--- src/rtl/countdown_ncycle.sv ---
// countdown_ncycle: loadable down-counter with one-cycle done pulse on expiry.
// Define COUNTDOWN_AUTORELOAD_EN to reload the start value on expiry instead of stopping.
`default_nettype none

module countdown_ncycle #(
  parameter int NBIT = 5
) (
  input  logic            clk,
  input  logic            reset,
  input  logic            enable,
  input  logic            load,
  input  logic [NBIT-1:0] loadvalue,
  output logic [NBIT-1:0] counterout,
  output logic            busy,
  output logic            done
);

  typedef enum logic [0:0] {
    IDLE = 1'b0,
    RUN  = 1'b1
  } state_t;

  localparam logic [NBIT-1:0] ONE = {{(NBIT-1){1'b0}}, 1'b1};

  state_t          state, state_nxt;
  logic [NBIT-1:0] count_nxt;
  logic            busy_nxt;
  logic            done_nxt;

`ifdef COUNTDOWN_AUTORELOAD_EN
  // Start value is only needed to restart the run on expiry.
  logic [NBIT-1:0] reload, reload_nxt;

  always_ff @(posedge clk or negedge reset) begin
    if (!reset) begin
      reload <= '0;
    end else begin
      reload <= reload_nxt;
    end
  end
`endif

  always_ff @(posedge clk or negedge reset) begin
    if (!reset) begin
      state      <= IDLE;
      counterout <= '0;
      busy       <= 1'b0;
      done       <= 1'b0;
    end else begin
      state      <= state_nxt;
      counterout <= count_nxt;
      busy       <= busy_nxt;
      done       <= done_nxt;
    end
  end

  always_comb begin
    state_nxt  = state;
    count_nxt  = counterout;
    busy_nxt   = busy;
    done_nxt   = 1'b0;
`ifdef COUNTDOWN_AUTORELOAD_EN
    reload_nxt = reload;
`endif

    if (load) begin
      count_nxt = loadvalue;
`ifdef COUNTDOWN_AUTORELOAD_EN
      reload_nxt = loadvalue;
`endif
      if (loadvalue != '0) begin
        state_nxt = RUN;
        busy_nxt  = 1'b1;
      end else begin
        // A zero-length run expires immediately.
        state_nxt = IDLE;
        busy_nxt  = 1'b0;
        done_nxt  = 1'b1;
      end
    end else if (state == RUN && enable) begin
      if (counterout > ONE) begin
        count_nxt = counterout - ONE;
      end else begin
        done_nxt = 1'b1;
`ifdef COUNTDOWN_AUTORELOAD_EN
        count_nxt = reload;
`else
        count_nxt = '0;
        state_nxt = IDLE;
        busy_nxt  = 1'b0;
`endif
      end
    end
  end

endmodule

`default_nettype wire

--- config.mk ---
export PLATFORM = ihp-sg13g2
export DESIGN_NAME = countdown_ncycle
export DESIGN_NICKNAME = d
export VERILOG_FILES = /design/src/rtl/countdown_ncycle.sv
export SDC_FILE = /design/constraint.sdc
export NUM_CORES = 1
export LEC_CHECK = 0
export BUFFER_PORTS_ARGS = -buffer_cell sg13g2_buf_2
export CAP_MARGIN = 20
export CORE_AREA = 20 20 83 86
export CTS_BUF_LIST = sg13g2_buf_8
export CTS_CLUSTER_DIAMETER = 30
export DETAILED_ROUTE_END_ITERATION = 10
export DIE_AREA = 0 0 103 106
export HOLD_SLACK_MARGIN = 0.05
export SYNTH_ARGS = -nofsm -noshare
export SYNTH_HDL_FRONTEND = slang
export SYNTH_SLANG_ARGS = --single-unit
--- constraint.sdc ---
create_clock -name clk -period 0.8 [get_ports clk]
set_input_delay 0.24 -clock clk [delete_from_list [all_inputs] [get_ports clk]]
set_output_delay 0.24 -clock clk [all_outputs]
set_load 0.03 [all_outputs]
* After elaboration in Yosys (flattened, before gate mapping)
Index checks and enable logic that the tools add are counted.
** Storage, ports and cells
- Memories kept :: 0
- ROM bits :: 0
- Register bits after elaboration :: 7
- Latch bits :: 0
- Output and inout port bits :: 7
- Logic and storage cells :: 21
- RAM bits :: 0
** Operators by class
- Magnitude comparators :: 1
- $mul :: 0
- Add/sub/neg operators :: 1
- Shifts and indexed selects :: 0
- Bitwise gates (word level) :: 0
- Mux-type cells :: 11
- Eq/ne operators :: 1
- Reductions and logical operators :: 4
- Div/mod/pow operators :: 0
** Operators with widths (count)
- $mux 5 :: 3
- $mux 1 :: 8
- $gt 5x1->1 const B :: 1
- $reduce_bool 5->1 :: 1
- $sub 5x1->5 const B :: 1
- $ne 2x2->1 const B :: 1
- $reduce_and 2->1 :: 1
- $reduce_bool 2->1 :: 1
- $logic_and 1x1->1 :: 1

* Depth between registers and ports, before layout
Gate-level depths: netlist of run 1.
- Depth in word-level cells :: 4
- Gate-level depth with buffers :: 4
- Gate-level depth less buffers :: 3

* Least setup slack after synthesis of run 1
No wires, ideal clock.
- Path type :: flip-flop to flip-flop
- Start :: reg counterout[1]
- End :: reg done
- Setup slack :: 14 ps
- Period minus slack after synthesis :: 786 ps
- Path buffers :: 0
- Library setup time :: 117 ps
- Cell stages (with the launch flop) :: 4
- Arrival time :: 669 ps
- Data required time :: 683 ps
- Cell sequence :: dfrbpq_1 -> or4_1 -> nor3_2 -> a21o_1
** Between the ends
- Cells in the longest elaborated chain, start to end :: 4
** Ends and longest elaborated chain
- start, declared :: line 13 : output logic [NBIT-1:0] counterout,
- start signal, assigned :: line 51 : counterout <= count_nxt;
- $gt 5x1->1 :: line 81 : if (counterout > ONE) begin
- $mux 1 :: line 81
- $mux 1 :: line 80 : end else if (state == RUN && enable) begin
- $mux 1 :: line 66 : if (load) begin
- named net done_nxt :: line 28 : logic done_nxt;
- end signal, assigned :: line 53 : done <= done_nxt;
- end, declared :: line 15 : output logic done
The timed path passes the listed nets, and every way through them passes these cells.
A chain may end at the register's enable or synchronous reset.

* Worst setup path after layout of run 1
- Start :: reg counterout[3]
- End :: out counterout[3]
No word-level cell between the ends.

==> reports/qor.yml, run 1 <==
clock_tree:
  h-tree-depth: 1
  numCtsBuffers: 3
  insertion_delay_ps: 120
  clk_pin_slew_ps: 20
  clk_path_buf_depth: 2
  cts_root_buf: "buf_8"
  clkSinkCount: 7
  hold_buffers: 0
  cts_tree: "done"
critical_path:
  endpoint_kind: "output port"
  cp_top_family: "buffers and inverters"
  max_stage_delay_ps: 190
  cp_data_arrival_time_ps: 530
  cp.required_ps: 560
  critPathSlowestCell: "dfrbpq_1"
  start_kind: "register"
  cp_cell_sequence: "buf_2 -> buf_4"
  crit_buf_inv: 2
  worst-path-stages: 2
  crit_type: "reg2out"
  cp_max_fo: 5
  reg2reg_depth: 3
yosys:
  synth_nets: 58
  netlist-cell-type-count: 20
  synth_top_area_cell: "dfrbpq_1"
  yosysWarnings: 1
  ys_ff_latch: 7
  synth_area_leaders: "dfrbpq_1, nor2b_1, o21ai_1"
  synth-seq-area-share: 0.463
  synth_area_um2: 740
  syn_area_per_cell_um2: 15.1
  synthCells: 49
  synth_top_area_frac: 0.463
global_route:
  antenna_found_initial: 0
  grt_usage: 0.0268
  gr-total-overflow: 0
  grt_pass1_wl_mm: 2.92
  grt_pass1_vias: 468
  grt_max_degree: 8
final_layout:
  post-route-util: 0.277
  fin_cells: 75
  final_nets: 85
  area_delta_synth_final_pct: 41.4
  num_antenna_cells: 0
  drive_above_1_share: 0.333
sta:
  timing.fmax_mhz: 1290
  worst_pin_slew_ps: 121
  hold_violations: 0
  fin_ws_ps: 26.6
  max_slew_margin: 0.952
  slew_violations: 0
  layout_min_cycle_time_ps: 773
  drv_fanout: 0
  setup_violations: 0
  fin_crit_sh: 0.967
  grt_setup_unrepaired: "false"
  finClkSkew_ps: 1.13
run:
  max_cap_violations: 0
routing:
  drtIter0Drc: 34
  vias: 417
  drt_pass1_iterations: 4
  ant_nets: 0
  via_per_inst: 5.56
  wl_per_cell_um: 24.4
  drc: 0
  wirelength_mm: 1.83
floorplanning:
  design.core.area_um2: 3770
  taps: 0
  die_w_um: 103
  start_util: 0.196
  num_rows: 16
  die_area_um2: 10900
  pin_count: 16
  die_h_um: 106
power_and_ir_drop:
  peakVddDrop_mv: 6.27
  sequentialPowerShare: 0.474
  p_int_mw: 0.886
  p_switching_mw: 0.231
  power.leakage_nw: 176
  combPwrFrac: 0.184
  power_frac_clock: 0.342
  total_power_mw: 1.12
  power_density_nw_per_um2: 1070
  netSwitchingFraction: 0.207
placement:
  port_buffers: 15
  dp_hpwl_mm: 1.51
  place.gp.congestion: 0.527
  pre_cts_ws_ps: -26.4
  dp.cells: 71
status:
  status: "completed"
min_path:
  hold_depth: 3
  hp-class: "in2reg"
-- registers in the layout (all words and copies together), names as in the netlist --
| register | flops |
|---|---|
| counterout | 5 |
| done | 1 |
| state | 1 |
-- routing by layer --
metal,routed length (µm),track usage,up-vias
Metal5,0,0,-
Metal4,23,0,0
Metal3,944,0.0510,8
Metal2,863,0.0566,177
Metal1,-,-,232
-- metrics by stage --
stage          area [µm²]  hold slack [ps]  setup TNS, ps
2_1_floorplan         740              337              0
3_3_place_gp          933              376          -25.2
3_5_place_dp          933              378          -26.4
4_1_cts              1020              342              0
5_1_grt              1050              356              0
6_report             1050              341              0
-- worst min-delay path: stages --
cell,delay [ps]
buf_2,60
nand2_1,50
nand4_1,50
-- Yosys cell counts --
| cell | number |
|---|---|
| nand3_1 | 3 |
| nand2_1 | 2 |
| nor3_2 | 1 |
| inv_1 | 3 |
| nand2b_1 | 1 |
| and2_1 | 2 |
| nand4_1 | 3 |
| nor2b_1 | 6 |
| a21o_1 | 2 |
| or4_1 | 1 |
| a21oi_1 | 1 |
| dfrbpq_1 | 7 |
| buf_2 | 1 |
| a22oi_1 | 2 |
| or2_1 | 3 |
| nand3b_1 | 1 |
| nor2_1 | 3 |
| o21ai_1 | 5 |
| nand2_2 | 1 |
| nor4_1 | 1 |
-- area by class of cell --
| class | instances | area (µm²) |
|---|---|---|
| repair buffers | 23 | 238 |
| fillers | 266 | 2730 |
| clock buffers | 3 | 70.8 |
| flip-flops and latches | 7 | 345 |
| multi-input cells | 38 | 372 |
| clock inverters | 1 | 5.44 |
| inverters | 3 | 16.3 |
-- what timing repair did --
item,4_1_cts,5_1_grt
setup buffers,0,0
setup endpoints to repair,2,4
pin swaps,0,1
endpoints found under the hold margin,0,0
resized for setup,4,4
-- final timing paths --
kind | startpoint | to | slack, ps
max | counterout[3] | counterout[3] | 30
min | loadvalue[3] | counterout[3] | 340
max reg2reg | counterout[2] | state | 50
min reg2reg | counterout[1] | counterout[1] | 370
max in group asynchronous | reset | state | 410
min in group asynchronous | reset | counterout[1] | 360
-- power by group through the flow --
stage / Sequential [mW] / Combinational [mW] / Clock (mW)
finish: 0.530 / 0.205 / 0.382
global route: 0.532 / 0.226 / 0.404
CTS: 0.527 / 0.194 / 0.390
detailed placement: 0.531 / 0.184 / 0
global placement: 0.529 / 0.182 / 0
floorplan: 0.563 / 0.0680 / 0
-- cell families (layout without fill, tap and decap cells) --
logic type | count (synthesis) | after routing | share of synthesized area
AO/OA/AOI/OAI | 10 | 10 | 0.137
buffers and inverters | 4 | 30 | 0.0343
AND/OR/NAND/NOR | 28 | 28 | 0.365
flip-flops | 7 | 7 | 0.463
-- cells in the final DEF (no fill, tap or decap), drive strengths merged --
master  count
or2         3
nor2b       6
nand3       3
o21ai       5
nor4        1
nand3b      1
and2        2
nand2b      1
nand4       3
inv         4
dfrbpq      7
or4         1
a21oi       1
nor2        3
a22oi       2
nor3        1
buf        26
nand2       3
a21o        2
No activity file was read; power rests on OpenSTA's default activity.
==> run 2, diff against run 1 <==
BUFFER_PORTS_ARGS = -buffer_cell sg13g2_buf_4   (was -buffer_cell sg13g2_buf_2)
==> run 2 against run 1 <==
Clock power up 2%. Global-route usage is essentially flat. Flip-flop and latch count is the same. Sequential power about the same. Sequential share of layout area decreased by 2.4 points. Highest routed layer unchanged.
==> reports/qor.yml, run 2 (synthesis results as in run 1) <==
critical_path:
  reg2reg_to: "done"
  critPathLaunch: "counterout[1]"
  endpoint_kind: "output port"
  cp_max_fo: 4  # -1
  crit_type: "reg2out"
  cp_data_arrival_time_ps: 520  # about the same
  cp_cell_sequence: "buf_2 -> buf_4"
  cp.required_ps: 560  # about the same
  crit_buf_inv: 2  # unchanged
  max_stage_delay_ps: 190  # about the same
  critPathSlowestCell: "dfrbpq_1"
  cp_top_family: "buffers and inverters"
  reg2reg_depth: 3  # unchanged
  worstReg2RegStart: "counterout[2]"
  r2r_slack_ps: 60  # about the same
  start_kind: "register"
clock_tree:
  insertion_delay_ps: 120  # about the same
  numCtsBuffers: 3  # unchanged
  clk_pin_slew_ps: 20  # about the same
  clkSinkCount: 7  # unchanged
  h-tree-depth: 1  # unchanged
  cts_tree: "done"
  clk_path_buf_depth: 2  # unchanged
  cts_root_buf: "buf_8"
  cts_setup_buffers: 0  # unchanged
floorplanning:
  num_rows: 16  # unchanged
  design.core.area_um2: 3770  # unchanged
  die_area_um2: 10900  # unchanged
  start_util: 0.196  # unchanged
  pin_count: 16  # unchanged
  taps: 0  # unchanged
  die_h_um: 106  # unchanged
  die_w_um: 103  # unchanged
final_layout:
  fin_cells: 75  # unchanged
  num_antenna_cells: 0  # unchanged
  regMostFlops: "counterout"
  final_nets: 85  # unchanged
  reg.largest.list: "counterout x5, done x1, state x1"
  area_delta_synth_final_pct: 52.0
  final_common_cell: "buf_4"
  largest_reg_flops: 5  # unchanged
  drive_above_1_share: 0.320  # -0.0133
  mostFrequentLayoutCells: "buf_4, dfrbpq_1, nor2b_1"
sta:
  hold_violations: 0  # unchanged
  finClkSkew_ps: 2.41  # +1.28 ps
  drv_fanout: 0  # unchanged
  fin_setup_tns_ps: 0  # unchanged
  fin_ws_ps: 41.1  # +14.5 ps
  max_slew_margin: 0.952  # about the same
  layout_min_cycle_time_ps: 759  # -14.5 ps
  worst_pin_slew_ps: 121  # +0.725 ps
  timing.fmax_mhz: 1320  # +1.9%
  fin_crit_sh: 0.949  # -0.0181
  grt_setup_unrepaired: "false"
  slew_violations: 0  # unchanged
  setup_violations: 0  # unchanged
placement:
  port_buffers: 15  # unchanged
  pre_cts_ws_ps: -44.9  # -18.4 ps
  dp.cells: 71  # unchanged
  dp_hpwl_mm: 1.50  # -0.52%
  place.gp.congestion: 0.517  # -1.8%
routing:
  vias: 428  # +2.6%
  drtIter0Drc: 46  # +35%
  drt_pass1_iterations: 4  # unchanged
  drc: 0  # unchanged
  via_per_inst: 5.71  # +2.6%
  wirelength_mm: 1.81  # -1.1%
  ant_nets: 0  # unchanged
  wl_per_cell_um: 24.1  # -1.1%
power_and_ir_drop:
  power_density_nw_per_um2: 1020  # -4.5%
  sequentialPowerShare: 0.461  # -0.013
  p_switching_mw: 0.237  # +2.7%
  power_frac_clock: 0.339  # -0.003
  power.leakage_nw: 172  # -2.3%
  peakVddDrop_mv: 4.39  # -30%
  combPwrFrac: 0.200  # +0.016
  p_int_mw: 0.909  # +2.6%
  netSwitchingFraction: 0.207  # +0.000216
min_path:
  hp-class: "in2async"
global_route:
  use_metal3: 0.0494  # -0.00165
  gr-total-overflow: 0  # unchanged
  grt_pass1_vias: 456  # -2.6%
  grt_pass1_wl_mm: 2.92  # -0.24%
  grt_max_degree: 9  # +1
  use_metal2: 0.0611  # +0.00460
  antenna_found_initial: 0  # unchanged
  grtUsagemetal4: 0  # unchanged
  grt_usage: 0.0273  # +0.000482
  top_usage_layer: "Metal2"
run:
  max_cap_violations: 0  # unchanged
status:
  status: "completed"
==> run 2: changes by cell type in the layout (fill, tap and decap cells not counted) <==
cell | before | now
buf_2 | 14 | 1
dfrbpq_1 | 6 | 7
buf_8 | 4 | 5
dfrbpq_2 | 1 | 0
buf_4 | 4 | 16
==> run 2: worst reg2reg max path, delay by kind of cell (launching register included) <==
kind | cells | stage delay, ps
DFF | 1 | 190
and+or+nand+nor | 2 | 350
AOI/OAI and AO/OA | 1 | 80
==> run 2: how the worst max path moves through the flow <==
stage / end / slack (ps) / cells past startpoint
3_3_place_gp: done / -20 / 4
4_1_cts: counterout[1] / 3 / 2
3_5_place_dp: done / -40 / 4
6_report: counterout[1] / 40 / 2
2_1_floorplan: done / 10 / 3
5_1_grt: counterout[1] / 4 / 2
==> run 2: power groups by stage <==
| stage | sequential, mW | combinational [mW] | clock (mW) |
|---|---|---|---|
| after floorplan | 0.563 | 0.0680 | 0 |
| after global placement | 0.528 | 0.207 | 0 |
| after detailed placement | 0.529 | 0.210 | 0 |
| after CTS | 0.526 | 0.214 | 0.392 |
| after global routing | 0.532 | 0.250 | 0.417 |
| final | 0.528 | 0.230 | 0.388 |
==> run 2: timing repair <==
| action | CTS | global route |
|---|---|---|
| resized for setup | 2 | 3 |
| hold buffers | 0 | 0 |
| cloned | 0 | 0 |
| endpoints found under the setup margin | 2 | 4 |
==> run 2: area by class of cell <==
cell class / count / area [µm²]
repair buffers: 23 / 318
clock inverters: 1 / 5.44
multi-input cells: 38 / 372
flip-flops and latches: 7 / 343
clock buffers: 3 / 70.8
fillers: 266 / 2650
inverters: 3 / 16.3
==> run 2: metrics by stage <==
step	power (mW)	hold WS (ps)	cell area [µm²]	utilization
floorplan	0.631	337	740	-
detailed placement	0.738	368	1010	0.269
global placement	0.736	369	1010	0.269
finish	1.15	330	1120	0.298
global route	1.20	329	1120	0.298
CTS	1.13	328	1090	0.290
==> run 2: layer usage <==
layer / share of wire / wire (µm)
Metal2: 0.45 / 823
Metal3: 0.52 / 950
Metal5: 0 / 0
Metal4: 0.020 / 36
==> run 3, diff against run 2 <==
==> constraint.sdc (replaced) <==
create_clock -name clk -period 0.8 [get_ports clk]
set_input_delay 0.12 -clock clk [delete_from_list [all_inputs] [get_ports clk]]
set_output_delay 0.12 -clock clk [all_outputs]
set_load 0.03 [all_outputs]
==> run 3 against run 2 <==
Clock-buffer cell count unchanged. Register-to-register slack about the same. Combinational power shrank 14%. Critical path type is now reg2reg. Largest cell class unchanged. Largest power group unchanged.
==> reports/qor.yml, run 3 (synthesis results as in run 1) <==
status:
  status: "completed"
power_and_ir_drop:
  sequentialPowerShare: 0.479  # +0.018
  power.leakage_nw: 173  # +0.86%
  combPwrFrac: 0.177  # -0.023
  p_int_mw: 0.887  # -2.5%
  power_density_nw_per_um2: 1040  # +2.4%
  peakVddDrop_mv: 7.71  # +76%
  p_switching_mw: 0.225  # -5.0%
  power_frac_clock: 0.344  # +0.005
  netSwitchingFraction: 0.203  # -0.00428
routing:
  wirelength_mm: 1.71  # -5.3%
  dr_wl_metal3_um: 889  # -6.4%
  drc: 0  # unchanged
  vias: 398  # -7.0%
  drt-metal2-wl_um: 805  # -2.2%
  drt_pass1_iterations: 4  # unchanged
  drtIter0Drc: 36  # -22%
  wl_per_cell_um: 23.8  # -1.4%
  via_per_inst: 5.53  # -3.1%
  ant_nets: 0  # unchanged
  metal4_length_um: 19  # -47%
critical_path:
  start_kind: "register"
  cp_max_fo: 4  # unchanged
  cp.required_ps: 800  # +240 ps
  endpoint_kind: "register"
  crit_type: "reg2reg"
  cp_data_arrival_time_ps: 760  # +240 ps
sta:
  drv_fanout: 0  # unchanged
  finClkSkew_ps: 1.93  # -0.488 ps
  timing.fmax_mhz: 1330  # +1.1%
  worst_pin_slew_ps: 119  # -2.88 ps
  fin_crit_sh: 0.938  # -0.0103
  fin_setup_tns_ps: 0  # unchanged
  grt_setup_unrepaired: "false"
  slew_violations: 0  # unchanged
  hold_violations: 0  # unchanged
  layout_min_cycle_time_ps: 751  # -8.23 ps
  max_slew_margin: 0.953  # +0.00115
  setup_violations: 0  # unchanged
final_layout:
  num_antenna_cells: 0  # unchanged
  reg.largest.list: "counterout x5, done x1, state x1"
  area_delta_synth_final_pct: 43.9
  fin_cells: 72  # -4.0%
  regMostFlops: "counterout"
  drive_above_1_share: 0.306  # -0.0144
  largest_reg_flops: 5  # unchanged
  final_common_cell: "buf_4"
  final_nets: 82  # -3.5%
  mostFrequentLayoutCells: "buf_4, nor2b_1, dfrbpq_1"
  post-route-util: 0.282  # -0.0159
floorplanning:
  die_h_um: 106  # unchanged
  pin_count: 16  # unchanged
  die_w_um: 103  # unchanged
  die_area_um2: 10900  # unchanged
  design.core.area_um2: 3770  # unchanged
  num_rows: 16  # unchanged
  taps: 0  # unchanged
  start_util: 0.196  # unchanged
clock_tree:
  insertion_delay_ps: 120  # about the same
  hold_buffers: 0  # unchanged
  clk_path_buf_depth: 2  # unchanged
  clkSinkCount: 7  # unchanged
  h-tree-depth: 1  # unchanged
  cts_tree: "done"
  cts_setup_buffers: 0  # unchanged
  cts_root_buf: "buf_8"
  numCtsBuffers: 3  # unchanged
  clk_pin_slew_ps: 20  # about the same
  postCtsResizedCells: 0  # -2
placement:
  port_buffers: 15  # unchanged
  dp_hpwl_mm: 1.43  # -4.5%
  place.gp.congestion: 0.524  # +1.2%
  dp.cells: 68  # -4.2%
min_path:
  hp-class: "in2reg"
global_route:
  grt_pass1_vias: 444  # -2.6%
  antenna_found_initial: 0  # unchanged
  gr-total-overflow: 0  # unchanged
  grt_max_degree: 8  # -1
  grt_pass1_wl_mm: 2.83  # -3.0%
  grt_usage: 0.0252  # -0.00202
run:
  max_cap_violations: 0  # unchanged
run 3: cell type report:
type | count | area, µm²
fill | 271 | 2710
multi-input combinational | 38 | 372
sequential | 7 | 345
timing repair buffer | 20 | 256
clock buffer | 3 | 70.8
inverter | 3 | 16.3
clock inverter | 1 | 5.44
run 3: per-layer routing:
| metal | vias up | track usage | share of wire |
|---|---|---|---|
| Metal2 | 170 | 0.0552 | 0.47 |
| Metal5 | - | 0 | 0 |
| Metal4 | 0 | 0 | 0.011 |
| Metal1 | 224 | - | - |
| Metal3 | 4 | 0.0467 | 0.52 |
run 3: path summary, 6_finish.rpt:
| path | startpoint | end | slack (ps) | cells after the start |
|---|---|---|---|---|
| setup reg to reg | counterout[4] | done | 50 | 3 |
| hold / removal | loadvalue[0] | counterout[0] | 190 | 3 |
| min in group asynchronous | reset | counterout[1] | 210 | 1 |
| hold reg to reg | counterout[0] | counterout[0] | 370 | 2 |
| max in group asynchronous | reset | counterout[3] | 560 | 1 |
| setup / recovery | counterout[4] | done | 50 | 3 |
run 3: power groups by stage:
stage	sequential [mW]	clock, mW	combinational [mW]
2_1_floorplan	0.563	0	0.0680
3_3_place_gp	0.534	0	0.198
3_5_place_dp	0.536	0	0.198
4_1_cts	0.532	0.388	0.200
5_1_grt	0.539	0.407	0.217
6_report	0.533	0.383	0.197
run 3: worst max-delay path, stage by stage, from the launching register on:
cell	delay (ps)
dfrbpq_1	200
or4_1	260
nor3_2	100
a21o_1	80
run 3: through the flow:
stage	power (mW)	hold slack, ps	setup slack, ps	cell area [µm²]
after floorplan	0.631	217	14.2	740
after global placement	0.731	326	54.0	987
after detailed placement	0.734	305	47.2	987
after CTS	1.12	186	37.5	1060
after global routing	1.16	208	11.9	1070
final	1.11	186	49.4	1070
